Note: the PDK is modified. The flow below ran on IHP SG13G2 with a modified .lib file, in which the cells' delays, pin capacitances and power were randomly rescaled. The results are therefore not those of the original IHP SG13G2. The other PDK files (.lef, .gds, wire RC) are unchanged.

**config.mk**
```make
export PLATFORM = ihp-sg13g2
export DESIGN_NAME = ws2812_frame_sequencer_flat
export DESIGN_NICKNAME = d
export VERILOG_FILES = /design/src/rtl/ws2812_frame_sequencer_pkg.sv /design/src/rtl/ws2812_frame_sequencer_if.sv /design/src/rtl/ws2812_latch_timer.sv /design/src/rtl/ws2812_frame_sequencer.sv /design/src/flat_wrapper.sv
export SDC_FILE = /design/constraint.sdc
export NUM_CORES = 1
export LEC_CHECK = 0
export BUFFER_PORTS_ARGS = -buffer_cell sg13g2_buf_2
export CAP_MARGIN = 20
export CORE_MARGIN = 25
export CORE_UTILIZATION = 52
export CTS_CLUSTER_DIAMETER = 30
export DETAILED_ROUTE_END_ITERATION = 10
export LIB_FILES = /design/modified/sg13g2_stdcell_typ_1p20V_25C.lib
export PLACE_DENSITY = 0.77
export SETUP_SLACK_MARGIN = 0.5
export SLEW_MARGIN = 20
export SYNTH_ARGS = -nofsm -noshare
export SYNTH_HDL_FRONTEND = slang
export SYNTH_SLANG_ARGS = --single-unit
```
**constraint.sdc**
```tcl
create_clock -name i_clk -period 0.8 [get_ports i_clk]
set_input_delay 0 -clock i_clk [delete_from_list [all_inputs] [get_ports i_clk]]
set_output_delay 0 -clock i_clk [all_outputs]
set_load 0.1 [all_outputs]
```
**src/rtl/ws2812_frame_sequencer_pkg.sv**
```systemverilog
// ws2812_frame_sequencer_pkg: shared FSM encoding, mux widths and index sizing
package ws2812_frame_sequencer_pkg;
   localparam int SEL_WIDTH = 2;
   localparam int WIDTH_MUX = 24;
   typedef enum logic [2:0] {IDLE, SEND, DRAIN, LATCH, DONE} state_t;
   function automatic int idx_width(input int n);
      return n > 1 ? $clog2(n) : 1;
   endfunction
endpackage

```
**src/rtl/ws2812_frame_sequencer_if.sv**
```systemverilog
// ws2812_frame_sequencer_if: control, pixel handshake and status signals of the sequencer
interface ws2812_frame_sequencer_if #(parameter int NUM_LEDS = 8);
   import ws2812_frame_sequencer_pkg::*;
   logic i_start, i_continuous, i_rotate, i_abort, i_pix_ready, i_ser_busy;
   logic [SEL_WIDTH-1:0] o_sel;
   logic o_pix_valid;
   logic [idx_width(NUM_LEDS)-1:0] o_led_idx;
   logic o_latch, o_frame_done, o_busy;
   modport master (
      input  i_start, i_continuous, i_rotate, i_abort, i_pix_ready, i_ser_busy,
      output o_sel, o_pix_valid, o_led_idx, o_latch, o_frame_done, o_busy
   );
   modport slave (
      output i_start, i_continuous, i_rotate, i_abort, i_pix_ready, i_ser_busy,
      input  o_sel, o_pix_valid, o_led_idx, o_latch, o_frame_done, o_busy
   );
endinterface

```
**src/rtl/ws2812_latch_timer.sv**
```systemverilog
// ws2812_latch_timer: counts line-reset clocks; expired marks the last cycle of the period
module ws2812_latch_timer #(parameter int RESET_CYCLES = 5000) (
   input  logic clk,
   input  logic rst,
   input  logic start,
   input  logic count,
   output logic expired
);
   localparam int CW = $clog2(RESET_CYCLES);
   logic [CW-1:0] cnt;
   always_ff @(posedge clk or posedge rst)
      if (rst) cnt <= '0;
      else if (start) cnt <= '0;
      else if (count && !expired) cnt <= cnt + 1'b1;
   assign expired = cnt == CW'(RESET_CYCLES - 1);
endmodule

```
**src/rtl/ws2812_frame_sequencer.sv**
```systemverilog
// ws2812_frame_sequencer: walks NUM_LEDS pixels through a 4:1 colour mux, then drains and latches the line
module ws2812_frame_sequencer import ws2812_frame_sequencer_pkg::*; #(
   parameter int NUM_LEDS     = 8,
   parameter int RESET_CYCLES = 5000
) (
   input logic i_clk,
   input logic i_rst,
   ws2812_frame_sequencer_if.master bus
);
   localparam int IW = idx_width(NUM_LEDS);
   localparam logic [IW-1:0] LAST = IW'(NUM_LEDS - 1);
   state_t state;
   logic [IW-1:0] idx;
   logic [SEL_WIDTH-1:0] offset;
   logic aborted, expired;
   ws2812_latch_timer #(.RESET_CYCLES(RESET_CYCLES)) u_timer (
      .clk(i_clk),
      .rst(i_rst),
      .start(state == DRAIN && !bus.i_ser_busy),
      .count(state == LATCH),
      .expired(expired)
   );
   always_ff @(posedge i_clk or posedge i_rst)
      if (i_rst) begin
         state   <= IDLE;
         idx     <= '0;
         offset  <= '0;
         aborted <= 1'b0;
      end else begin
         case (state)
            IDLE: if (bus.i_start) begin
               idx     <= '0;
               aborted <= 1'b0;
               state   <= SEND;
            end
            SEND: begin
               if (bus.i_pix_ready && idx != LAST) idx <= idx + 1'b1;
               if (bus.i_abort) aborted <= 1'b1;
               if (bus.i_abort || (bus.i_pix_ready && idx == LAST)) state <= DRAIN;
            end
            DRAIN: if (!bus.i_ser_busy) state <= LATCH;
            LATCH: if (expired) state <= DONE;
            DONE: begin
               // an aborted frame keeps the colour offset and never auto-restarts
               if (bus.i_rotate && !aborted) offset <= offset + 1'b1;
               if (bus.i_continuous && !aborted) idx <= '0;
               state <= (bus.i_continuous && !aborted) ? SEND : IDLE;
            end
            default: state <= IDLE;
         endcase
      end
   assign bus.o_pix_valid  = state == SEND;
   assign bus.o_sel        = state == SEND ? SEL_WIDTH'(idx) + offset : '0;
   assign bus.o_led_idx    = idx;
   assign bus.o_latch      = state == LATCH;
   assign bus.o_frame_done = state == DONE;
   assign bus.o_busy       = state != IDLE;
endmodule

```
**src/flat_wrapper.sv**
```systemverilog
// flat-port wrapper written by rule: the top's interface ports become plain ports
module ws2812_frame_sequencer_flat import ws2812_frame_sequencer_pkg::*;
#(
   parameter int NUM_LEDS     = 8,
   parameter int RESET_CYCLES = 5000
)
  (i_clk, i_rst, bus_i_start, bus_i_continuous, bus_i_rotate, bus_i_abort, bus_i_pix_ready, bus_i_ser_busy, bus_o_sel, bus_o_pix_valid, bus_o_led_idx, bus_o_latch, bus_o_frame_done, bus_o_busy);
  ws2812_frame_sequencer_if #(.NUM_LEDS(NUM_LEDS)) bus_i ();
  input logic i_clk;
  input logic i_rst;
  input wire logic [$bits(bus_i.i_start)-1:0] bus_i_start;
  input wire logic [$bits(bus_i.i_continuous)-1:0] bus_i_continuous;
  input wire logic [$bits(bus_i.i_rotate)-1:0] bus_i_rotate;
  input wire logic [$bits(bus_i.i_abort)-1:0] bus_i_abort;
  input wire logic [$bits(bus_i.i_pix_ready)-1:0] bus_i_pix_ready;
  input wire logic [$bits(bus_i.i_ser_busy)-1:0] bus_i_ser_busy;
  output wire logic [$bits(bus_i.o_sel)-1:0] bus_o_sel;
  output wire logic [$bits(bus_i.o_pix_valid)-1:0] bus_o_pix_valid;
  output wire logic [$bits(bus_i.o_led_idx)-1:0] bus_o_led_idx;
  output wire logic [$bits(bus_i.o_latch)-1:0] bus_o_latch;
  output wire logic [$bits(bus_i.o_frame_done)-1:0] bus_o_frame_done;
  output wire logic [$bits(bus_i.o_busy)-1:0] bus_o_busy;
  assign bus_i.i_start = bus_i_start;
  assign bus_i.i_continuous = bus_i_continuous;
  assign bus_i.i_rotate = bus_i_rotate;
  assign bus_i.i_abort = bus_i_abort;
  assign bus_i.i_pix_ready = bus_i_pix_ready;
  assign bus_i.i_ser_busy = bus_i_ser_busy;
  assign bus_o_sel = bus_i.o_sel;
  assign bus_o_pix_valid = bus_i.o_pix_valid;
  assign bus_o_led_idx = bus_i.o_led_idx;
  assign bus_o_latch = bus_i.o_latch;
  assign bus_o_frame_done = bus_i.o_frame_done;
  assign bus_o_busy = bus_i.o_busy;
  ws2812_frame_sequencer #(.NUM_LEDS(NUM_LEDS), .RESET_CYCLES(RESET_CYCLES)) u_core (.i_clk(i_clk), .i_rst(i_rst), .bus(bus_i));
endmodule
```
**ihp-sg13g2_excerpts/config.mk**
```make
# From ihp-sg13g2/config.mk (excerpt)
# The design's config.mk overrides what is set with ?=.
export DONT_USE_CELLS += \
sg13g2_lgcp_1 \
sg13g2_sighold \
sg13g2_slgcp_1 \
sg13g2_dfrbp_2
export IO_PLACER_V ?= Metal2
export IO_PLACER_H ?= Metal3
export CORE_MARGIN ?= 17.5
export PLACE_DENSITY ?= 0.65
export MIN_ROUTING_LAYER    ?= Metal2
export MAX_ROUTING_LAYER    ?= Metal5
```
**ihp-sg13g2_excerpts/tech.lef**
```lef
# From ihp-sg13g2/lef/sg13g2_tech.lef (excerpt)
LAYER Metal1
  TYPE ROUTING ;
  DIRECTION HORIZONTAL ;
  PITCH 0.42 ;
  WIDTH 0.16 ;
END Metal1
LAYER Metal2
  TYPE ROUTING ;
  DIRECTION VERTICAL ;
  PITCH 0.48 ;
  WIDTH 0.20 ;
END Metal2
LAYER Metal3
  TYPE ROUTING ;
  DIRECTION HORIZONTAL ;
  PITCH 0.42 ;
  WIDTH 0.20 ;
END Metal3
LAYER Metal4
  TYPE ROUTING ;
  DIRECTION VERTICAL ;
  PITCH 0.48 ;
  WIDTH 0.20 ;
END Metal4
LAYER Metal5
  TYPE ROUTING ;
  DIRECTION HORIZONTAL ;
  PITCH 0.42 ;
  WIDTH 0.20 ;
END Metal5
# From ihp-sg13g2/lef/sg13g2_stdcell.lef (excerpt)
SITE CoreSite
  CLASS CORE ;
  SIZE 0.48 BY 3.78 ;
END CoreSite
```
**ihp-sg13g2_excerpts/setRC.tcl**
```tcl
# From ihp-sg13g2/setRC.tcl (excerpt)
# Resistance in kohm and capacitance in pF, per um of wire. Final timing uses extracted values instead.
set_layer_rc -layer Metal2 -resistance 2.53519E-03 -capacitance 1.69121E-04
set_layer_rc -layer Metal3 -resistance 1.54329E-03 -capacitance 1.82832E-04
set_layer_rc -layer Metal4 -resistance 6.31424E-04 -capacitance 1.66454E-04
set_layer_rc -layer Metal5 -resistance 6.84051E-04 -capacitance 8.57431E-05
set_wire_rc -signal -resistance 2.07259E-03 -capacitance 1.73072E-04
set_wire_rc -clock -resistance 2.48603E-03 -capacitance 1.44812E-04
```
**ihp-sg13g2_excerpts/modified/cells.lib**
```liberty
/* modified .lib: these are not the original PDK's values */
/* Excerpt of the modified library that the flow read. Cells: for some kinds of gate, the type with
   the most instances after synthesis. It also covers part of the worst setup path after synthesis.
   Some of that path's arcs have their delay table, with only the index points near the path's slews
   and loads. Where several tables fit an arc's edges, the slowest sets its delay; tables that set
   no delay on this path are left out. Further tables are examples, with their first few index
   points only. Everything else is left out. */
/* /design/modified/sg13g2_stdcell_typ_1p20V_25C.lib (modified) */
library (sg13g2_stdcell_typ_1p20V_25C) {
  delay_model : table_lookup;
  capacitive_load_unit (1,pf);
  leakage_power_unit : "1pW";
  time_unit : "1ns";
  voltage_unit : "1V";
  input_threshold_pct_fall : 50;
  input_threshold_pct_rise : 50;
  nom_voltage : 1.2;
  output_threshold_pct_fall : 50;
  output_threshold_pct_rise : 50;
  slew_lower_threshold_pct_fall : 20;
  slew_lower_threshold_pct_rise : 20;
  slew_upper_threshold_pct_fall : 80;
  slew_upper_threshold_pct_rise : 80;
  power_lut_template (POWER_7x7ds1) {
    variable_1 : input_transition_time;
    variable_2 : total_output_net_capacitance;
  }
  lu_table_template (TIMING_DELAY_7x7ds1) {
    variable_1 : input_net_transition;
    variable_2 : total_output_net_capacitance;
  }
  power_lut_template (passive_POWER_7x1ds1) {
    variable_1 : input_transition_time;
  }
  cell (sg13g2_a21oi_1) {
    area : 9.072;
    cell_leakage_power : 170.571;
    pin (Y) {
      direction : "output";
      function : "!((A1*A2)+B1)";
      timing () {
        related_pin : "A1";
        timing_sense : negative_unate;
        timing_type : combinational;
        cell_rise (TIMING_DELAY_7x7ds1) {
          index_1 ("0.0186, 0.0966, 0.174");
          index_2 ("0.001, 0.0234, 0.039");
          values ( \
            "0.0318989, 0.121518, 0.18274", \
            "0.0494005, 0.14359, 0.205101", \
            "0.0589809, 0.162147, 0.224441" \
          );
        }
      }
    }
    pin (A1) {
      direction : "input";
      capacitance : 0.00244128;
      rise_capacitance : 0.0024186;
      fall_capacitance : 0.00246396;
    }
    pin (A2) {
      direction : "input";
      capacitance : 0.00247009;
      rise_capacitance : 0.00250761;
      fall_capacitance : 0.00243256;
    }
    pin (B1) {
      direction : "input";
      capacitance : 0.00233141;
      rise_capacitance : 0.00238853;
      fall_capacitance : 0.00227431;
    }
  }
  cell (sg13g2_and4_1) {
    area : 14.5152;
    cell_leakage_power : 285.589;
    pin (X) {
      direction : "output";
      function : "(A*B*C*D)";
      timing () {
        related_pin : "A";
        timing_sense : positive_unate;
        timing_type : combinational;
        cell_rise (TIMING_DELAY_7x7ds1) {
          index_1 ("0.0186, 0.0966, 0.174");
          index_2 ("0.001, 0.0234, 0.039");
          values ( \
            "0.101267, 0.175018, 0.215574", \
            "0.128035, 0.202398, 0.242881", \
            "0.149898, 0.225077, 0.26583" \
          );
        }
      }
    }
    pin (A) {
      direction : "input";
      capacitance : 0.00263044;
      rise_capacitance : 0.0026156;
      fall_capacitance : 0.00264529;
    }
    pin (B) {
      direction : "input";
      capacitance : 0.00277033;
      rise_capacitance : 0.00280859;
      fall_capacitance : 0.00273205;
    }
    pin (C) {
      direction : "input";
      capacitance : 0.00276522;
      rise_capacitance : 0.00281382;
      fall_capacitance : 0.00271663;
    }
    pin (D) {
      direction : "input";
      capacitance : 0.00277406;
      rise_capacitance : 0.00283313;
      fall_capacitance : 0.00271497;
    }
  }
  cell (sg13g2_buf_2) {
    area : 9.072;
    cell_leakage_power : 188.807;
    pin (X) {
      direction : "output";
      function : "A";
      timing () {
        related_pin : "A";
        timing_sense : positive_unate;
        timing_type : combinational;
        cell_rise (TIMING_DELAY_7x7ds1) {
          index_1 ("0.0186, 0.0966, 0.174");
          index_2 ("0.001, 0.0468");
          values ( \
            "0.0476581, 0.107272", \
            "0.0794821, 0.140015", \
            "0.100073, 0.161865" \
          );
        }
      }
    }
    pin (A) {
      direction : "input";
      capacitance : 0.00295976;
      rise_capacitance : 0.00300919;
      fall_capacitance : 0.00291034;
    }
  }
  cell (sg13g2_dfrbpq_1) {
    area : 48.9888;
    cell_leakage_power : 474.78;
    pin (Q) {
      direction : "output";
      function : "IQ";
      timing () {
        related_pin : "CLK";
        timing_sense : non_unate;
        timing_type : rising_edge;
        cell_rise (TIMING_DELAY_7x7ds1) {
          index_1 ("0.0186, 0.0966, 0.174");
          index_2 ("0.0648, 0.108, 0.18");
          values ( \
            "0.279496, 0.378716, 0.544033", \
            "0.310956, 0.410242, 0.575664", \
            "0.332143, 0.431397, 0.596754" \
          );
        }
      }
    }
    pin (CLK) {
      direction : "input";
      capacitance : 0.00232653;
      rise_capacitance : 0.00249425;
      fall_capacitance : 0.00213085;
      internal_power () {
        rise_power (passive_POWER_7x1ds1) {
          index_1 ("0.0186, 0.0966");
          values ( \
            "0.0110468, 0.0106605" \
          );
        }
      }
    }
    pin (D) {
      direction : "input";
      capacitance : 0.00119248;
      rise_capacitance : 0.00118401;
      fall_capacitance : 0.00120096;
    }
    pin (RESET_B) {
      direction : "input";
      capacitance : 0.00427279;
      rise_capacitance : 0.00428114;
      fall_capacitance : 0.00426584;
    }
    ff (IQ,IQN) {
      clear : "RESET_B'";
      clocked_on : "CLK";
      next_state : "D";
    }
  }
  cell (sg13g2_inv_1) {
    area : 5.4432;
    cell_leakage_power : 59.853;
    pin (Y) {
      direction : "output";
      function : "!(A)";
      timing () {
        related_pin : "A";
        timing_sense : negative_unate;
        timing_type : combinational;
        cell_rise (TIMING_DELAY_7x7ds1) {
          index_1 ("0.0186, 0.0966, 0.174");
          index_2 ("0.001, 0.0234, 0.039");
          values ( \
            "0.0121332, 0.0500892, 0.0756008", \
            "0.0235017, 0.0751536, 0.101682", \
            "0.029181, 0.0950077, 0.12463" \
          );
        }
      }
    }
    pin (A) {
      direction : "input";
      capacitance : 0.0031542;
      rise_capacitance : 0.00321112;
      fall_capacitance : 0.00309728;
    }
  }
  cell (sg13g2_mux2_1) {
    area : 18.144;
    cell_leakage_power : 263.583;
    pin (X) {
      direction : "output";
      function : "(!S*A0)+(S*A1)";
      timing () {
        related_pin : "A0";
        timing_sense : positive_unate;
        timing_type : combinational;
        cell_rise (TIMING_DELAY_7x7ds1) {
          index_1 ("0.0186, 0.0966, 0.174");
          index_2 ("0.001, 0.0234");
          values ( \
            "0.0544337, 0.103091", \
            "0.0789026, 0.127789", \
            "0.0955535, 0.145055" \
          );
        }
      }
    }
    pin (A0) {
      direction : "input";
      capacitance : 0.00339227;
      rise_capacitance : 0.00344407;
      fall_capacitance : 0.00334046;
    }
    pin (A1) {
      direction : "input";
      capacitance : 0.00351922;
      rise_capacitance : 0.00357082;
      fall_capacitance : 0.00346763;
    }
    pin (S) {
      direction : "input";
      capacitance : 0.00616138;
      rise_capacitance : 0.00621784;
      fall_capacitance : 0.00610492;
    }
  }
  cell (sg13g2_nand2_1) {
    area : 7.2576;
    cell_leakage_power : 95.8698;
    pin (Y) {
      direction : "output";
      function : "!(A*B)";
      timing () {
        related_pin : "A";
        timing_sense : negative_unate;
        timing_type : combinational;
        cell_rise (TIMING_DELAY_7x7ds1) {
          index_1 ("0.0186, 0.0966, 0.174");
          index_2 ("0.001, 0.0234, 0.039");
          values ( \
            "0.0181744, 0.0694882, 0.104077", \
            "0.0349645, 0.10361, 0.139433", \
            "0.0433434, 0.130646, 0.170747" \
          );
        }
      }
    }
    pin (A) {
      direction : "input";
      capacitance : 0.00305909;
      rise_capacitance : 0.0031033;
      fall_capacitance : 0.00301487;
    }
    pin (B) {
      direction : "input";
      capacitance : 0.00315681;
      rise_capacitance : 0.00328179;
      fall_capacitance : 0.00303181;
    }
  }
  cell (sg13g2_nor2_1) {
    area : 7.2576;
    cell_leakage_power : 138.482;
    pin (Y) {
      direction : "output";
      function : "!(A+B)";
      timing () {
        related_pin : "B";
        timing_sense : negative_unate;
        timing_type : combinational;
        cell_rise (TIMING_DELAY_7x7ds1) {
          index_1 ("0.0186, 0.0966, 0.174");
          index_2 ("0.039, 0.0648, 0.108");
          values ( \
            "0.250238, 0.393998, 0.634805", \
            "0.28458, 0.428893, 0.670106", \
            "0.318091, 0.462336, 0.703487" \
          );
        }
      }
      internal_power () {
        related_pin : "B";
        rise_power (POWER_7x7ds1) {
          index_1 ("0.0186, 0.0966, 0.174");
          index_2 ("0.001, 0.0234, 0.039");
          values ( \
            "0.00173909, 0.00206437, 0.00206633", \
            "0.00167415, 0.00186717, 0.00189482", \
            "0.00179412, 0.00184995, 0.00186477" \
          );
        }
      }
    }
    pin (A) {
      direction : "input";
      capacitance : 0.00294946;
      rise_capacitance : 0.00292181;
      fall_capacitance : 0.0029771;
    }
    pin (B) {
      direction : "input";
      capacitance : 0.00283149;
      rise_capacitance : 0.00290299;
      fall_capacitance : 0.00275998;
    }
  }
  cell (sg13g2_o21ai_1) {
    area : 9.072;
    cell_leakage_power : 178.562;
    pin (Y) {
      direction : "output";
      function : "!((A1+A2)*B1)";
      timing () {
        related_pin : "A1";
        timing_sense : negative_unate;
        timing_type : combinational;
        cell_rise (TIMING_DELAY_7x7ds1) {
          index_1 ("0.0186, 0.0966, 0.174");
          index_2 ("0.001, 0.0234, 0.039");
          values ( \
            "0.035426, 0.118522, 0.175422", \
            "0.0505346, 0.135697, 0.192746", \
            "0.0603585, 0.150395, 0.207653" \
          );
        }
      }
    }
    pin (A1) {
      direction : "input";
      capacitance : 0.00377614;
      rise_capacitance : 0.00387988;
      fall_capacitance : 0.00367239;
    }
    pin (A2) {
      direction : "input";
      capacitance : 0.00374147;
      rise_capacitance : 0.00395084;
      fall_capacitance : 0.0035321;
    }
    pin (B1) {
      direction : "input";
      capacitance : 0.00359479;
      rise_capacitance : 0.00369557;
      fall_capacitance : 0.003494;
    }
  }
  cell (sg13g2_or3_1) {
    area : 12.7008;
    cell_leakage_power : 171.911;
    pin (X) {
      direction : "output";
      function : "(A+B+C)";
      timing () {
        related_pin : "A";
        timing_sense : positive_unate;
        timing_type : combinational;
        cell_rise (TIMING_DELAY_7x7ds1) {
          index_1 ("0.0186, 0.0966, 0.174");
          index_2 ("0.001, 0.0234, 0.039");
          values ( \
            "0.0490629, 0.10047, 0.133689", \
            "0.0801359, 0.131843, 0.165032", \
            "0.101262, 0.153798, 0.186958" \
          );
        }
      }
    }
    pin (A) {
      direction : "input";
      capacitance : 0.00241263;
      rise_capacitance : 0.00242247;
      fall_capacitance : 0.0024028;
    }
    pin (B) {
      direction : "input";
      capacitance : 0.0023507;
      rise_capacitance : 0.00238487;
      fall_capacitance : 0.00231652;
    }
    pin (C) {
      direction : "input";
      capacitance : 0.00223486;
      rise_capacitance : 0.00232443;
      fall_capacitance : 0.00214531;
    }
  }
  cell (sg13g2_xnor2_1) {
    area : 14.5152;
    cell_leakage_power : 175.29;
    pin (Y) {
      direction : "output";
      function : "!(A^B)";
      timing () {
        related_pin : "A";
        timing_sense : non_unate;
        timing_type : combinational;
        cell_fall (TIMING_DELAY_7x7ds1) {
          index_1 ("0.0186, 0.0966, 0.174");
          index_2 ("0.001, 0.0234, 0.039");
          values ( \
            "0.0339112, 0.100593, 0.145858", \
            "0.0540095, 0.126373, 0.172054", \
            "0.0671593, 0.148685, 0.196157" \
          );
        }
      }
      timing () {
        related_pin : "B";
        timing_sense : positive_unate;
        timing_type : combinational;
        when : "A";
        cell_rise (TIMING_DELAY_7x7ds1) {
          index_1 ("0.3294, 0.6408, 1.263");
          index_2 ("0.001, 0.0234");
          values ( \
            "0.106283, 0.156489", \
            "0.135679, 0.190574", \
            "0.174159, 0.23771" \
          );
        }
      }
      internal_power () {
        related_pin : "B";
        rise_power (POWER_7x7ds1) {
          index_1 ("0.0186, 0.0966, 0.174");
          index_2 ("0.001, 0.0234, 0.039");
          values ( \
            "0.00930695, 0.00926827, 0.00905712", \
            "0.00891244, 0.00909689, 0.00905207", \
            "0.00891897, 0.0091132, 0.00904886" \
          );
        }
      }
    }
    pin (A) {
      direction : "input";
      capacitance : 0.0069148;
      rise_capacitance : 0.00695563;
      fall_capacitance : 0.00687398;
    }
    pin (B) {
      direction : "input";
      capacitance : 0.00625862;
      rise_capacitance : 0.00628482;
      fall_capacitance : 0.00623242;
    }
  }
}
```
Results with the modified .lib:
# --- After elaboration in Yosys (flattened, before gate mapping) ---
# Index checks and enable logic that the tools add are counted.
word_totals:
  register_bits: 22
  latch_bits: 0
  ram_bits: 0
  rom_bits: 0
  n_memories: 0
op_classes:
  add_sub_neg: 4
  multipliers: 0
  n_div: 0
  order_cmp: 0
  n_eq_ne: 14
  shift: 0
  n_mux: 16
  n_bitwise: 0
  n_reduce_logical: 19
ops:
  columns: ["op", "count"]
  rows:
  - ["two-way mux 13 bit", 2]
  - ["two-way mux 3 bit", 7]
  - ["case mux 3 bit (5 select lines)", 1]
  - ["adder 13 x 1 -> 13 bit (second input constant)", 1]
  - ["equality test 13 bit (second input constant)", 1]
  - ["case mux 3 bit (3 select lines)", 1]
  - ["inequality test 2 x 1 -> 1 bit (second input constant)", 4]
  - ["AND reduction 4 bit", 2]
  - ["equality test 3 x 2 -> 1 bit (second input constant)", 2]
  - ["equality test 3 bit (second input constant)", 2]
  - ["logical AND 1 bit", 6]
  - ["inequality test 2 bit (second input constant)", 3]
  - ["nonzero test 3 bit", 2]
  - ["nonzero test 2 bit", 2]
  - ["adder 3 x 1 -> 3 bit (second input constant)", 1]
  - ["equality test 3 x 1 -> 1 bit (second input constant)", 1]
  - ["logical NOT 1 bit", 3]
  - ["logical NOT 3 bit", 1]
  - ["two-way mux 1 bit", 3]
  - ["inequality test 3 bit (second input constant)", 1]
  - ["AND reduction 3 bit", 1]
  - ["adder 2 x 1 -> 2 bit (second input constant)", 1]
  - ["adder 2 bit", 1]
  - ["two-way mux 2 bit", 1]
  - ["3 further kinds", 3]

# --- Longest topological paths before layout ---
logic_depth:
  ltp_word: 5
  mapped_depth: 6
  depth_no_buf: 5

# --- By module ---
# From an unflattened synthesis, not the netlist that was laid out.
unflattened:
  hier_cells: 154
  hier_area_um2: 2407.7
by_module_without_submodules:
  columns: ["mod", "instances", "cells_per_inst", "area_per_inst_um2"]
  rows:
  - ["ws2812_latch_timer", 1, 85, 1386.2]
  - ["ws2812_frame_sequencer", 1, 69, 1021.5]

# --- Worst setup path after synthesis ---
# Ideal clock, no wire load.
synth_path:
  path_kind: "reg-to-output"
  start: "register u_core.idx[1] (netlist: u_core.bus.o_led_idx[1])"
  end: "output bus_o_sel[1]"
  arrival_time_ps: 1178
  required_ps: 800
  path_slack_ps: -378
  path_stages_with_launch: 4
  path_buffers: 0
  path_cell_list: "dfrbpq_1 > xnor2_1 > xnor2_1 > nor2_1"
synth_between:
  elab_chain_len: 2
synth_lines:
  columns: ["element", "line_no", "text"]
  rows:
  - ["start: declaration", "ws2812_frame_sequencer.sv:13", "logic [IW-1:0] idx;"]
  - ["start signal: assignment", "ws2812_frame_sequencer.sv:37", "if (bus.i_pix_ready && idx != LAST) idx <= idx + 1'b1;"]
  - ["adder 2 bit", "ws2812_frame_sequencer.sv:53", "assign bus.o_sel = state == SEND ? SEL_WIDTH'(idx) + offset : '0;"]
  - ["two-way mux 2 bit", "ws2812_frame_sequencer.sv:53", null]
  - ["end: declaration", "flat_wrapper.sv:17", "output wire logic [$bits(bus_i.o_sel)-1:0] bus_o_sel;"]
# Every way passes these cells.

# --- Final worst setup path ---
layout_path:
  start: "register u_core.u_timer.cnt[5]"
  end: "register u_core.u_timer.cnt[12]"
layout_between:
  elab_chain_len: 4
layout_lines:
  columns: ["element", "line_no", "text"]
  rows:
  - ["start: declaration", "ws2812_latch_timer.sv:10", "logic [CW-1:0] cnt;"]
  - ["start signal: assignment", "ws2812_latch_timer.sv:14", "else if (count && !expired) cnt <= cnt + 1'b1;"]
  - ["parallel branches: the longest is 4 deep, another holds adder 13 x 1 -> 13 bit", null, null]
# Several ways; the timed one is not identified. The select of a mux whose other input is x is not followed.
# A chain may end at the register's enable or synchronous reset.

# --- The excerpt's cells in the synthesized netlist ---
synth_cell_usage:
  columns: ["lib_cell", "count", "total_area_um2"]
  rows:
  - ["dfrbpq_1", 22, 1077.8]
  - ["nor2_1", 20, 145.2]
  - ["inv_1", 14, 76.2]
  - ["a21oi_1", 11, 99.8]
  - ["o21ai_1", 11, 99.8]
  - ["nand2_1", 10, 72.6]
  - ["xnor2_1", 8, 116.1]
  - ["or3_1", 4, 50.8]
  - ["buf_2", 4, 36.3]
  - ["mux2_1", 2, 36.3]
  - ["and4_1", 2, 29.0]
  - ["types not in the excerpt (17)", 42, 473.4]
  - ["all cells", 150, 2313.2]

# --- Slew, load and delay along the worst setup path after synthesis ---
# Ideal clock, no wire load.
synth_launch:
  path_kind: "reg-to-output"
  launch_clk_at_ns: 0.0000
synth_path_arcs:
  columns: ["lib_cell", "pins", "edges", "in_slew_ns", "fanout", "load_cap_pF", "cell_delay_ns", "t_out_ns"]
  rows:
  - ["dfrbpq_1", "CLK->Q", "rise->rise", 0.0000, 6, 0.1181, 0.3944, 0.3944]
  - ["xnor2_1", "B->Y", "rise->rise", 0.4008, 1, 0.0070, 0.1267, 0.5210]
  - ["xnor2_1", "A->Y", "rise->fall", 0.1023, 1, 0.0028, 0.0607, 0.5818]
  - ["nor2_1", "B->Y", "fall->rise", 0.0310, 1, 0.1000, 0.5958, 1.1776]
synth_path_end:
  arrival_time_ns: 1.1776
  required_ns: 0.8000
  path_slack_ns: -0.3776

Results with the modified .lib:
==> impl_metrics.env <==
export IMPL_clock_latency_ns=0.18
export IMPL_seq_power_share_pct=51.4
export IMPL_drv_fanout=0
export IMPL_crit_buf_inv=3
export IMPL_maxCapViolCount=0
export IMPL_slew_headroom_pct=92.1
export IMPL_synthFlopType="dfrbpq_1"
export IMPL_yosys_top_cells_count="22 x dfrbpq_1, 20 x nor2_1, 14 x inv_1"
export IMPL_die_h_um=117
export IMPL_dpl_hpwl_mm=3.44
export IMPL_finalCritPeriodShare_pct=109
export IMPL_core_area_um2=4260
export IMPL_postRouteAntennaNets=0
export IMPL_p_per_area_nw_per_um2=1180
export IMPL_gp_congestion=0.489
export IMPL_max_freq_mhz=1150
export IMPL_yosysTopAreaCell="dfrbpq_1"
export IMPL_worstPathArrival_ns=0.96
export IMPL_drt_iter0_markers=173
export IMPL_crit_type="reg -> reg"
export IMPL_grt_max_degree=9
export IMPL_holdWs_ns=-0.0234
export IMPL_critical_path_max_fanout=4
export IMPL_swShare_pct=33.4
export IMPL_clk_pin_slew_worst_paths_ns=0.06
export IMPL_hp_class="in -> reg"
export IMPL_cp_required_ns=0.89
export IMPL_finClkSkew_ns=0.00709
export IMPL_rows=17
export IMPL_dp_cells=179
export IMPL_path_cells="buf_1 -> buf_1 -> buf_2 -> and3_1 -> nand4_1 -> or3_1 -> a21oi_2"
export IMPL_finalHoldViolCount=2
export IMPL_crit_path_frequent_cell="buf_1"
export IMPL_route_metal3_wl_mm=2.42
export IMPL_first_global_vias=1216
export IMPL_synth_comb_area_leader="simple AND/OR/NAND/NOR gates"
export IMPL_outcome="finished, violations left"
export IMPL_synth_top_area_share_pct=46.6
export IMPL_antenna_found_initial=0
export IMPL_syn_area_per_cell_um2=15.4
export IMPL_p_sw_mw=1.37
export IMPL_tightest_slew_ns=0.198
export IMPL_p_comb_share_pct=39.0
export IMPL_start_kind="flip-flop"
export IMPL_synth_xor_area_share_pct=5.02
export IMPL_finalNonFillerCells=223
export IMPL_syn_to_final_growth_pct=50.5
export IMPL_grt_overflow=0
export IMPL_yosys_area_share_simple_pct=28.1
export IMPL_fin_ws_ns=-0.0716
export IMPL_grt_usage_pct=5.21
export IMPL_netlist_instances=150
export IMPL_pin_count=17
export IMPL_dieArea_um2=13600
export IMPL_ys_ff_latch=22
export IMPL_p_int_mw=2.74
export IMPL_cp_top_family="simple AND/OR/NAND/NOR gates"
export IMPL_muxShareOfSynthArea_pct=1.57
export IMPL_drt_wirelength_per_cell_um=29.4
export IMPL_drc=0
export IMPL_cts_inserted_buffers=5
export IMPL_cts_tree="built"
export IMPL_cts_root_buffer="buf_2"
export IMPL_drive_gt1_share_pct=39.9
export IMPL_cp_end_kind="flip-flop"
export IMPL_wl_metal4_um=837
export IMPL_clockBufferDepth=2
export IMPL_ys_seq_area_share_pct=46.6
export IMPL_finalSetupTns_ns=-0.404
export IMPL_p_leak_nw=126
export IMPL_final_setup_viol_count=18
export IMPL_drtPass1Iterations=4
export IMPL_drv_slew=0
export IMPL_power_ir_vdd_worst_uv=14300
export IMPL_fin_crit_ns=0.872
export IMPL_syn_nets=158
export IMPL_initial_core_util_pct=54.3
export IMPL_rsz0062_at_grt="true"
export IMPL_yosysUniqueCellTypes=28
export IMPL_routedLengthmetal2_mm=3.31
export IMPL_cts_sinks=22
export IMPL_syn_area_um2=2310
export IMPL_die_w_um=117
export IMPL_drt_vias_per_instance=6.74
export IMPL_vias=1504
export IMPL_tapCellCount=0
export IMPL_grt_pass1_wl_mm=7.89
export IMPL_antenna_cells=0
export IMPL_ys_top_cells_by_area="dfrbpq_1 47%, nor2_1 6.3%, xnor2_1 5.0%"
export IMPL_h_tree_depth=2
export IMPL_final_nets=230
export IMPL_clock_power_share_pct=9.6
export IMPL_cp_slowest_cell="dfrbpq_2"
export IMPL_io_buffer_count=16
export IMPL_synth_compound_area_share_pct=12.9
export IMPL_routed_wl_mm=6.57
export IMPL_total_power_mw=4.11
export IMPL_cpPeakStageDelay_ns=0.18
export IMPL_synth_most_common_cell="dfrbpq_1"
export IMPL_violations="negative hold slack, negative setup slack"
export IMPL_yosys_warnings=1
state kept, by name (all words and copies together) (netlist names):
name / flops
u_core.aborted: 1
u_core.bus.o_led_idx: 3
u_core.u_timer.cnt: 13
u_core.state: 3
u_core.offset: 2
cell usage in the layout, fill, tap and decap left out, types with 5 or more instances in the layout:
cell type | Yosys | final
buf_1 | 1 | 35
buf_2 | 4 | 23
nor2_2 | 0 | 9
nor2_1 | 20 | 11
dfrbpq_2 | 0 | 13
buf_8 | 0 | 12
nand2_1 | 10 | 6
inv_1 | 14 | 11
a21oi_1 | 11 | 5
a21oi_2 | 0 | 6
xnor2_1 | 8 | 8
nand3_1 | 6 | 6
buf_16 | 0 | 6
dfrbpq_1 | 22 | 9
o21ai_1 | 11 | 11
per-stage QoR:
step	setup WS (ns)	instance area (um^2)	utilization, %
CTS	0.00449	3100	72.9
detailed placement	-0.0282	2630	61.8
global placement	-0.0289	2630	61.8
finish	-0.0716	3480	81.8
global route	-0.130	3480	81.8
floorplan	-0.00623	2430	-
power groups by stage:
stage	registers [mW]	clock network [mW]	logic, mW
2_1_floorplan	2.26	0	0.592
3_3_place_gp	2.09	0	0.949
3_5_place_dp	2.09	0	0.994
4_1_cts	2.07	0.384	1.28
5_1_grt	2.13	0.442	1.70
6_report	2.11	0.394	1.60
repair_timing:
action	4_1_cts	5_1_grt
endpoints found under the setup margin	31	31
pin swaps	21	19
setup buffers	19	17
hold endpoints to repair	3	3
resized for setup	44	33
cell type report:
type                            count  area, um^2
Clock buffer                        8        67.1
Inverter                           14        96.2
Fill cell                         136         775
Multi-Input combinational cell    108        1220
Sequential cell                    22        1100
Timing Repair Buffer               71         994
per-layer routing:
layer / part of all wire (%) / track usage [%] / up-vias
Metal1: - / - / 684
Metal2: 50 / 15.5 / 700
Metal3: 37 / 6.11 / 120
Metal4: 13 / 0.476 / 0
Metal5: 0 / 0 / -
cell families (layout without fill, tap and decap cells):
| kind of cell | Yosys count | in the layout |
|---|---|---|
| xor gates and xnor gates | 8 | 8 |
| buffers and inverters | 20 | 93 |
| DFF | 22 | 22 |
| and+or+nand+nor | 68 | 68 |
| muxes | 2 | 2 |
| AOI/OAI and AO/OA | 30 | 30 |
path summary, 6_finish.rpt:
| kind | startpoint | endpoint | slack [ns] | cells after the start |
|---|---|---|---|---|
| setup / recovery | u_core.u_timer.cnt[5] | u_core.u_timer.cnt[12] | -0.07 | 7 |
| hold / removal | bus_i_rotate | u_core.offset[0] | -0.02 | 3 |
| setup reg to reg | u_core.u_timer.cnt[5] | u_core.u_timer.cnt[12] | -0.07 | 7 |
| hold reg to reg | u_core.u_timer.cnt[9] | u_core.u_timer.cnt[9] | 0.24 | 2 |
| max in group asynchronous | i_rst | u_core.state[1] | 0.54 | 3 |
| min in group asynchronous | i_rst | u_core.offset[0] | 0.02 | 2 |
worst register-to-register path: cells and delay by family, from the launching register on:
kind	cells	stage delay [ns]
buf+inv	3	0.18
flops	1	0.18
simple gates	3	0.37
compound gates	1	0.05
Note: power is estimated with default switching activity, not from simulation.
